<file path="config.mk">
export PLATFORM = asap7
export DESIGN_NAME = shared_counter_arbiter
export DESIGN_NICKNAME = d
export VERILOG_FILES = /design/src/rtl/shared_counter_arbiter.sv
export SDC_FILE = /design/constraint.sdc
export NUM_CORES = 1
export LEC_CHECK = 0
export BUFFER_PORTS_ARGS = -buffer_cell BUFx2_ASAP7_75t_R
export CAP_MARGIN = 20
export CORE_MARGIN = 3
export CORE_UTILIZATION = 50
export CORNER = TC
export DETAILED_ROUTE_END_ITERATION = 8
export PLACE_DENSITY = 0.75
export SLEW_MARGIN = 40
export SYNTH_ARGS = -nofsm -noshare
export SYNTH_HDL_FRONTEND = slang
export SYNTH_SLANG_ARGS = --single-unit
</file>
<file path="constraint.sdc">
# times in ps, capacitances in fF
create_clock -name clk -period 725 [get_ports clk]
set_input_delay 0 -clock clk [delete_from_list [all_inputs] [get_ports clk]]
set_output_delay 0 -clock clk [all_outputs]
set_load 2 [all_outputs]
</file>
<file path="src/rtl/shared_counter_arbiter.sv">
// Shared counter updated by two requesters through a round-robin arbiter.
// With MERGE=1, simultaneous updates are applied together in a single cycle.
module shared_counter_arbiter #(
  parameter int unsigned WIDTH = 4,
  parameter int unsigned MERGE = 0
) (
  input  logic             clk,
  input  logic             rst_n,
  input  logic             req_a,
  input  logic [WIDTH-1:0] delta_a,
  output logic             ack_a,
  input  logic             req_b,
  input  logic [WIDTH-1:0] delta_b,
  output logic             ack_b,
  output logic [WIDTH-1:0] count,
  output logic             upd_valid,
  output logic [1:0]       upd_src,
  output logic             wrap,
  output logic             prio
);

  logic             elig_a, elig_b;
  logic             grant_a, grant_b;
  logic [WIDTH+1:0] add_a, add_b, sum;

  always_comb begin
    // A requester whose ack is currently high sits out this edge.
    elig_a  = req_a & ~ack_a;
    elig_b  = req_b & ~ack_b;
    grant_a = 1'b0;
    grant_b = 1'b0;
    if (elig_a && elig_b) begin
      if (MERGE != 0) begin
        grant_a = 1'b1;
        grant_b = 1'b1;
      end else if (prio) begin
        grant_b = 1'b1;
      end else begin
        grant_a = 1'b1;
      end
    end else begin
      grant_a = elig_a;
      grant_b = elig_b;
    end
    add_a = grant_a ? {2'b00, delta_a} : '0;
    add_b = grant_b ? {2'b00, delta_b} : '0;
    sum   = {2'b00, count} + add_a + add_b;
  end

  always_ff @(posedge clk or negedge rst_n) begin
    if (!rst_n) begin
      count     <= '0;
      ack_a     <= 1'b0;
      ack_b     <= 1'b0;
      upd_valid <= 1'b0;
      upd_src   <= 2'b00;
      wrap      <= 1'b0;
      prio      <= 1'b0;
    end else begin
      ack_a     <= grant_a;
      ack_b     <= grant_b;
      upd_valid <= grant_a | grant_b;
      wrap      <= (grant_a | grant_b) && (sum[WIDTH+1:WIDTH] != 2'b00);
      if (grant_a || grant_b) begin
        count   <= sum[WIDTH-1:0];
        upd_src <= {grant_b, grant_a};
        // A single grant hands preference to the other side; a merged grant leaves it.
        if (!(grant_a && grant_b)) begin
          prio <= grant_a;
        end
      end
    end
  end

endmodule

</file>
## After elaboration in Yosys (flattened, before gate mapping)

Index checks and enable logic that the tools add are counted.
Widths: inputs -> output; s select.

- Register bits: 11
- Input port bits: 12
- Output and inout bits: 11
- Word-level logic and storage cells: 27

- Add/subtract/negate cells: 2
- Mux-type cells: 6
- Bitwise operators: 6
- Reductions and logical operators: 6

Operators by type and width:

| cell | number |
|---|---|
| $mux 4 | 2 |
| $add 5x4->6 | 1 |
| $add 4x4->5 | 1 |
| $mux 1 | 4 |
| $logic_and 1x1->1 | 3 |
| $not 1->1 | 3 |
| $and 1x1->1 | 2 |
| $reduce_and 2->1 | 1 |
| $reduce_bool 2->1 | 1 |
| $logic_or 1x1->1 | 1 |
| $or 1x1->1 | 1 |

## Longest topological paths before layout

Gate-level depths: netlist of the first run.

- Depth in word-level cells: 9
- Depth in mapped cells: 11
- Gate-level depth less buffers: 10

## Worst setup path before layout of the first run

Ideal clock, no wire load.

- Path type: reg-to-reg
- From: reg ack_b
- To: reg count[3]
- Setup time: 28.4 ps
- Arrival: 382.4 ps
- Required time: 696.6 ps
- Path slack: 314.2 ps
- Stages on the path, launching flop included: 12
- Buffers on the path: 1
- Cells stage by stage: DFFASRHQNx1 > NAND2x2 > OA21x2 > BUFx2 > NAND2x1 > FAx1 > AND2x2 > FAx1 > XNOR2x2 > NOR3x1 > OA21x2 > XNOR2x1

- Longest elaborated chain between the ends: 7

RTL lines:

| item | RTL line | RTL |
|---|---|---|
| start: declaration | 14 | `output logic ack_b,` |
| start signal: assignment | 61 | `ack_b <= grant_b;` |
| $not 1->1 * | 29 | `elig_b = req_b & ~ack_b;` |
| $and 1x1->1 * | 29 |  |
| $logic_and 1x1->1 * | 32 | `if (elig_a && elig_b) begin` |
| $mux 1 * | 32 |  |
| net grant_a | 23 | `logic grant_a, grant_b;` |
| $mux 4 | 45 | `add_a = grant_a ? {2'b00, delta_a} : '0;` |
| $add 4x4->5 | 47 | `sum = {2'b00, count} + add_a + add_b;` |
| $add 5x4->6 | 47 |  |
| end signal: assignment | 65 | `count <= sum[WIDTH-1:0];` |
| end: declaration | 15 | `output logic [WIDTH-1:0] count,` |

Mark *: on every way through the listed nets, which the timed path passes. The rest lies on a longest branch.
A chain may end at the register's enable or synchronous reset.

## Worst setup path after layout of the first run

- From: reg ack_b
- To: reg count[3]

RTL lines:

| item | RTL line | RTL |
|---|---|---|
| $not 1->1 * | 29 |  |
| $and 1x1->1 * | 29 |  |
| $logic_and 1x1->1 | 32 |  |
| $mux 1 * | 32 |  |
| net grant_b | 23 |  |
| $mux 4 | 46 | `add_b = grant_b ? {2'b00, delta_b} : '0;` |
| $add 5x4->6 | 47 |  |

Marked as above.

==> impl_metrics.ini, run 1 <==
[outcome]
outcome = complete, no violations

[synth]
synth.area.top_cells = DFFASRHQNx1 (43%), FAx1 (9.2%), NAND2x1 (6.9%), OA21x2 (5.7%), INVx1 (4.9%)
synthCells = 62
yosys.area.top_type = DFFASRHQNx1
synth_warnings = 1
ys_seq_elements = 10
netlist.area_leader.share_pct = 42.6
avgSynthCellArea_um2 = 0.144
ys.flop_type = DFFASRHQNx1
async_flop_share_pct = 100
syn_area_um2 = 8.91
yosysSeqAreaShare_pct = 42.6
synth_cell_types = 20
synth_commonest_cells = DFFASRHQNx1 (10), INVx1 (10), NAND2x1 (7), OA21x2 (5), FAx1 (4)

[placed_design]
dp_hpwl_um = 171
io_buffers = 22
post_dp_cell_area_um2 = 11.6
place_congestion = 0.484

[clock_network]
cts.repair.resized = 0
cts-root-buf = BUFx2
cts_sinks = 10
clk_pin_slew_worst_paths_ps = 18
clk_latency_ps = 38
cts_tree = done
h-tree-depth = 1
cts_buffer_depth = 2
post-cts-setup-buffers = 0
cts_buffers = 3

[timing]
skew_ps = 2.38
fmax_mhz = 2380
period_needed_ps = 420
final-setup-viol-count = 0
drv_slew = 0
finalHoldViolCount = 0
relSlewSlack_pct = 80.6
hold_ws_ps = 0.308
finalSetupTns_ps = 0
tightest_slew_ps = 62.0
fin_crit_sh_pct = 57.9
rsz0062_at_grt = no

[die]
coreArea_um2 = 15.7
rows = 14
start_util_pct = 56.7
die_h_um = 10.2
dieArea_um2 = 104
dieWidth_um = 10.2
ios = 23

[critical_path]
start_kind = flip-flop
path_buf_inv = 0
crit_chain = NAND2x2, AOI21x1, NAND2x1, FAx1, AND2x2, FAx1, XNOR2x2, NOR3x1, OA21x2, XNOR2x1
worst-r2r-cell-count = 10
slowest_delay_ps = 73
path_max_fanout = 6
cpMaxStageDelayCell = DFFASRHQNx1
required_ps = 746
path_class = reg2reg
crit_path_end_kind = flip-flop
rrSetupSlack_ps = 305
arrival_ps = 441
path_delay_family = simple AND/OR/NAND/NOR gates
crit_path_frequent_cell = FAx1
cp-startpoint = ack_b
r2r_start = ack_b
reg2reg_to = count[3]

[min_path]
hp-start = req_a
hold_path.class = in2reg
hold_depth = 3
hold-path-endpoint = prio

[drt]
m4WireLength_um = 42
dr.pass1.iters = 2
drc = 0
ant_nets = 0
drtIter0Drc = 23
top_layer = M5
wl_per_cell_um = 1.59
wl_um = 199
wl_m3_um = 83
vias_per_cell = 5.00
vias = 625
m2_length_um = 58

[global_routing]
grt_overflow = 0
grt_pass1_wl_um = 308
grt.total_usage_pct = 2.47
grt_pass1_vias = 610
grt_max_degree = 11

[power]
power_density_mw_per_mm2 = 6530
peakVddDrop_mv = 1.42
p_leak_nw = 7.37

[final_layout]
area_growth_pct = 34.9
final_area_um2 = 12.0
n_fill_cell = 88
drive_above_1_share_pct = 45.4
finalNetCount = 115
insertedDiodeCount = 0
utilization_pct = 76.4

[flow_run]
maxCapViolCount = 0
[what timing repair did]
action                                  in CTS  in global routing
endpoints found under the setup margin       0                  0
hold buffers                                 3                  0
hold endpoints to repair                    10                  0
[metal layers]
metal / vias to the layer above / GRT usage [%]
M3: 38 / 4.09
M1: 242 / -
M5: 0 / 1.24
M6: 0 / 0
M4: 14 / 2.89
M2: 331 / 4.18
M7: - / 0
[layout by cell type (no fill, tap or decap)]
master | netlist | layout
FAx1 | 4 | 4
OA21x2 | 5 | 5
INVx1 | 10 | 10
OA211x2 | 3 | 3
NOR3x1 | 1 | 1
BUFx2 | 2 | 28
AND2x4 | 1 | 1
XNOR2x1 | 1 | 1
XNOR2x2 | 1 | 1
DFFASRHQNx1 | 10 | 10
AO21x1 | 3 | 3
AOI21x1 | 2 | 2
NOR2x1 | 2 | 2
XOR2x2 | 1 | 1
TIEHIx1 | 1 | 10
NAND2x1 | 7 | 7
NAND2x2 | 1 | 1
AND2x2 | 3 | 3
INVx2 | 1 | 1
AND3x1 | 3 | 3
[power by group]
group | total (W) | internal (W) | switching, W
clock | 0.00000930 | 0.00000426 | 0.00000504
combinational | 0.0000418 | 0.0000211 | 0.0000207
sequential | 0.0000273 | 0.0000226 | 0.00000463
[sequential cells by signal, indices dropped and copies added (netlist names)]
name,flops
count,4
ack_a,1
upd_src,1
prio,1
upd_valid,1
wrap,1
ack_b,1
[area by class of cell]
type	count	area, µm²	share of cell area [%]
flip-flops and latches	10	3.79	31.6
tie cells	10	0.437	3.64
well taps	28	0.816	6.80
inverters	11	0.496	4.13
repair buffers	25	1.82	15.2
multi-input cells	38	4.43	36.9
clock buffers	3	0.219	1.82
[through the flow]
step | total power [W] | cells | worst slack, ps
floorplan | 0.0000595 | 71 | 314
global placement | 0.0000694 | 119 | 310
detailed placement | 0.0000699 | 119 | 301
CTS | 0.0000793 | 125 | 306
global route | 0.0000823 | 125 | 288
finish | 0.0000784 | 125 | 305
[cells by family after synthesis]
| group | synth area share [%] |
|---|---|
| adder cells (fa/ha/maj) | 9.17 |
| AO/OA/AOI/OAI | 15.2 |
| other | 0.491 |
| AND/OR/NAND/NOR | 19.8 |
| flip-flops | 42.6 |
| XOR/XNOR | 5.56 |
| buffers and inverters | 7.20 |
[worst max path at each step]
stage,cells after the start,slack (ps),endpoint
floorplan,11,314,count[3]
global placement,10,310,count[3]
detailed placement,10,301,count[3]
CTS,10,306,count[3]
global route,10,288,count[3]
finish,10,305,count[3]
[tightest hold or removal path: stages]
cell,delay (ps)
BUFx2,17
NAND2x1,23
AOI21x1,13
Power figures use the tool's default switching activity.
==> run 2, diff against run 1 <==
CORE_UTILIZATION = 45   (was 50)
PLACE_DENSITY = 0.71   (was 0.75)
clock period = 355 ps   (was 725 ps; I/O delays follow)
==> run 2 against run 1 <==
Net effect: cell count rose by 11%; die area rose by 4.5%; highest routed layer unchanged; wire length rose by 11%; first-iteration DRC count fell by 26%; design area rose by 9.6%; clock power rose by 120%; global-route usage rose by 0.12 points; the run now ends with setup timing unresolved; flip-flop and latch count did not move.
==> impl_metrics.ini, run 2 (synthesized netlist as in run 1, its figures left out) <==
[critical_path]
required_ps = 376
r2r_start = ack_b
arrival_ps = 400
rrSetupSlack_ps = -24
path_class = reg2reg
cp-startpoint = ack_b
cpMaxStageDelayCell = DFFASRHQNx1
start_kind = flip-flop
slowest_delay_ps = 72
crit_path_end_kind = flip-flop
crit_path_frequent_cell = OA21x2
crit_chain = NAND2x2, OA21x2, NAND2x2, FAx1, AND2x2, FAx1, XNOR2x2, OA21x2, OA21x2, XNOR2x1
path_max_fanout = 3

[placed_design]
dp_hpwl_um = 189
io_buffers = 22
post_dp_cell_area_um2 = 12.5
place_congestion = 0.481
pre_cts_slack_ps = -24.6

[timing]
tightest_slew_ps = 58.4
fin_crit_sh_pct = 107
rsz0062_at_grt = yes
finalHoldViolCount = 0
relSlewSlack_pct = 81.8
skew_ps = 2.07
period_needed_ps = 379
finalWorstSetupSlack_ps = -24.0
final-setup-viol-count = 1
drv_slew = 0
fmax_mhz = 2640

[flow_run]
maxCapViolCount = 0

[die]
rows = 15
dieWidth_um = 10.4
ios = 23
die_h_um = 10.4
dieArea_um2 = 109
coreArea_um2 = 17.7
start_util_pct = 50.3

[outcome]
outcome = finished with violations
violations = setup timing

[global_routing]
grt_pass1_vias = 698
grt_pass1_wl_um = 346
grt.total_usage_pct = 2.59
grt_overflow = 0
grt_max_degree = 11

[drt]
dr.pass1.iters = 4
wl_per_cell_um = 1.58
drc = 0
wl_m3_um = 96
wl_um = 220
drtIter0Drc = 17
m4WireLength_um = 40
ant_nets = 0
vias_per_cell = 4.95
m2_length_um = 67
vias = 688

[final_layout]
area_growth_pct = 47.8
n_fill_cell = 103
mostFrequentLayoutCell = BUFx2
largest_reg_flops = 4
final_area_um2 = 13.2
multi_input_area_um2 = 4.49
drive_above_1_share_pct = 52.3
ff_latch_area_um2 = 3.79
top_register = count
insertedDiodeCount = 0
most-common-layout-cells = BUFx2 (29), BUFx3 (11), INVx1 (10), DFFASRHQNx1 (10), TIEHIx1 (10)
finalNetCount = 127

[clock_network]
clk_latency_ps = 40
cts_sinks = 10
cts_buffer_depth = 2
cts_tree = done
cts_buffers = 3
clk_pin_slew_worst_paths_ps = 19
cts-root-buf = BUFx2
h-tree-depth = 1
cts.repair.resized = 0

[power]
peakVddDrop_mv = 2.88
p_int_w = 0.000110
power_density_mw_per_mm2 = 13400
p_leak_nw = 8.85
pwr-share-clk_pct = 11.4
pwr-share-seq_pct = 31.0
p_sw_w = 0.0000667
combPwrFrac_pct = 57.7
p_sw_share_pct = 37.7

[min_path]
hold_path.class = in2async
[run 2: cell count changes in the layout (fill, tap and decap cells not counted), sizes merged]
cell and change:
BUF +12
[run 2: cell type report]
type,count,area share [%]
Multi-Input combinational cell,38,34.1
Sequential cell,10,28.8
Timing Repair Buffer,37,21.7
Tap cell,30,6.64
Inverter,11,3.77
Tie cell,10,3.32
Clock buffer,3,1.66
[run 2: what timing repair did]
item,in CTS,in global routing
endpoints found under the setup margin,1,1
endpoints found under the hold margin,11,0
setup buffers,1,1
hold buffers,4,0
[run 2: path summary, 6_finish.rpt]
path                               to  cells past startpoint
max in group asynchronous       ack_a                      4
hold reg to reg              count[3]                      1
setup / recovery             count[3]                     10
setup reg to reg             count[3]                     10
min in group clk             count[0]                      4
hold / removal             upd_src[1]                      4
[run 2: per-layer routing]
| layer | GRT usage (%) | share of wire (%) |
|---|---|---|
| M7 | 0 | 0 |
| M6 | 0 | 0 |
| M5 | 1.83 | 7.3 |
| M4 | 2.07 | 18 |
| M3 | 4.30 | 44 |
| M2 | 4.75 | 30 |
[run 2: worst max-delay path, delay by kind of cell, from the launching register on]
kind | cells | cell delay, ps
xor+xnor | 2 | 58
fa+ha+maj | 2 | 88
flops | 1 | 72
simple gates | 3 | 67
compound gates | 3 | 75
[run 2: power groups by stage]
| stage | clock, W | sequential (W) | combinational (W) |
|---|---|---|---|
| floorplan | 0 | 0.0000555 | 0.0000664 |
| global placement | 0 | 0.0000555 | 0.0000954 |
| detailed placement | 0 | 0.0000557 | 0.0000963 |
| CTS | 0.0000202 | 0.0000548 | 0.000100 |
| global route | 0.0000215 | 0.0000554 | 0.000108 |
| finish | 0.0000201 | 0.0000547 | 0.000102 |
[run 2: stage by stage]
step / cells / setup TNS [ps] / hold WS, ps / utilization [%] / total power, W
final: 139 / -24.0 / 2.24 / 74.3 / 0.000177
after global routing: 139 / -36.6 / 3.58 / 74.3 / 0.000185
after CTS: 138 / -21.8 / 2.90 / 73.8 / 0.000175
after detailed placement: 130 / -24.6 / 3.53 / 70.5 / 0.000152
after global placement: 130 / -23.8 / 3.40 / 70.5 / 0.000151
after floorplan: 71 / -42.7 / -21.2 / - / 0.000122
==> run 3, diff against run 2 <==
==> constraint.sdc (replaced) <==
# times in ps, capacitances in fF
create_clock -name clk -period 355 [get_ports clk]
set_input_delay 17.75 -clock clk [delete_from_list [all_inputs] [get_ports clk]]
set_output_delay 17.75 -clock clk [all_outputs]
set_load 5 [all_outputs]
==> run 3 against run 2 <==
Net effect: the run still ends with setup timing unresolved; first-iteration DRC count grew 18%; power up 12%; combinational power grew 9.8%; core utilization shrank 0.33 points; flip-flop and latch count did not move; clock power grew 49%; register-to-register slack worse by 2 ps; via count increased by 3.2%; global-route usage increased by 0.11 points; die area is the same; sequential share of layout area up 0.13 points.
==> impl_metrics.ini, run 3 (synthesized netlist as in run 1, its figures left out) <==
[outcome]
outcome = finished with violations
violations = setup timing

[timing]
finalHoldViolCount = 0
final-setup-viol-count = 1
finalWorstSetupSlack_ps = -26.5
tightest_slew_ps = 59.2
finalSetupTns_ps = -26.5
skew_ps = 2.69
hold_ws_ps = 3.28
fin_crit_sh_pct = 107
relSlewSlack_pct = 81.5
drv_slew = 0
fmax_mhz = 2620
period_needed_ps = 381
rsz0062_at_grt = yes

[critical_path]
path_buf_inv = 0
path_class = reg2reg
slowest_delay_ps = 72
critical_path.endpoint = count[3]
r2r_start = ack_b
path_delay_family = adder cells
path_max_fanout = 3
worst-r2r-cell-count = 10
cp-startpoint = ack_b
start_kind = flip-flop
cpMaxStageDelayCell = DFFASRHQNx1
rrSetupSlack_ps = -26
cp.depth = 10
crit_path_end_kind = flip-flop
crit_path_frequent_cell = OA21x2
required_ps = 376
reg2reg_to = count[3]
arrival_ps = 402
crit_chain = NAND2x2, OA21x2, NAND2x2, FAx1, AND2x2, FAx1, XNOR2x2, OA21x2, OA21x2, XNOR2x1

[drt]
vias = 710
drtIter0Drc = 20
vias_per_cell = 5.18
ant_nets = 0
wl_um = 228
drc = 0
dr.pass1.iters = 4
wl_per_cell_um = 1.66

[final_layout]
mostFrequentLayoutCell = BUFx2
insertedDiodeCount = 0
finalNetCount = 124
top_register = count
final_cells = 137
drive_above_1_share_pct = 51.4
final_area_um2 = 13.1
area_growth_pct = 47.1
largest_reg_flops = 4
most-common-layout-cells = BUFx2 (27), INVx1 (10), DFFASRHQNx1 (10), TIEHIx1 (10), BUFx3 (10)

[global_routing]
grt_overflow = 0
grt_pass1_wl_um = 357
m3_usage_pct = 4.69
grt_pass1_vias = 704
grtUsagem2_pct = 4.91
grt.total_usage_pct = 2.70
grt_busiest_layer = M2
globalRoutem4Util_pct = 2.03
grt_max_degree = 11

[clock_network]
cts_buffer_depth = 2
cts_tree = done
clk_pin_slew_worst_paths_ps = 21
cts_buffers = 3
clk_latency_ps = 40
cts_sinks = 10
h-tree-depth = 1
cts-root-buf = BUFx2

[die]
dieWidth_um = 10.4
ios = 23
start_util_pct = 50.3
rows = 15
die_h_um = 10.4
dieArea_um2 = 109
coreArea_um2 = 17.7

[min_path]
hold_path.class = in2async

[placed_design]
post_dp_cell_area_um2 = 12.5
place_congestion = 0.484
dp_hpwl_um = 199
io_buffers = 22
dp_cells = 130

[flow_run]
maxCapViolCount = 0

[power]
peakVddDrop_mv = 4.24
p_leak_nw = 8.84
total_power_w = 0.000197
power_density_mw_per_mm2 = 15000
-- run 3: cell types whose count changed in the layout (fill, tap and decap cells not counted), sizes merged --
cell	delta
BUF	-2
-- run 3: per-stage QoR --
stage                     utilization [%]  setup slack, ps
after global placement               70.5            -18.3
final                                74.0            -26.5
after global routing                 74.0            -37.3
after detailed placement             70.5            -29.2
after CTS                            74.0            -26.4
after floorplan                         -            -42.7
-- run 3: worst min-delay path by stage --
stage	start	end	slack, ps	depth (start not counted)
floorplan	rst_n	ack_a	-3	0
global placement	rst_n	upd_src[1]	21	1
detailed placement	rst_n	upd_src[1]	21	1
CTS	rst_n	upd_src[1]	4	3
global route	rst_n	upd_valid	4	3
finish	rst_n	ack_a	3	3
-- run 3: tightest hold or removal path, stage by stage --
cell and delay, ps:
BUFx2 13, BUFx2 15, BUFx2 31
-- run 3: what timing repair did --
action / in CTS / in global routing
hold endpoints to repair: 10 / 0
resized for setup: 0 / 0
hold buffers: 2 / 0
setup endpoints to repair: 1 / 2
setup buffers: 1 / 0
pin swaps: 0 / 2
-- run 3: cell type report --
cell class | instances | area, µm²
Fill cell | 103 | 4.61
Sequential cell | 10 | 3.79
Timing Repair Buffer | 34 | 2.62
Tap cell | 30 | 0.875
Clock buffer | 4 | 0.394
Inverter | 11 | 0.496
Tie cell | 10 | 0.437
Multi-Input combinational cell | 38 | 4.49
-- run 3: power by group --
group / internal [W] / leakage [nW] / switching, W
clock network: 0.0000180 / 0.443 / 0.0000119
registers: 0.0000462 / 1.75 / 0.00000878
logic: 0.0000524 / 6.65 / 0.0000600
total: 0.000117 / 8.84 / 0.0000807
-- run 3: per-layer routing --
metal | vias up | wire length (µm)
M2 | 378 | 69
M3 | 59 | 99
M6 | 0 | 0
M5 | 0 | 14
M7 | - | 0
M1 | 261 | -
M4 | 12 | 44
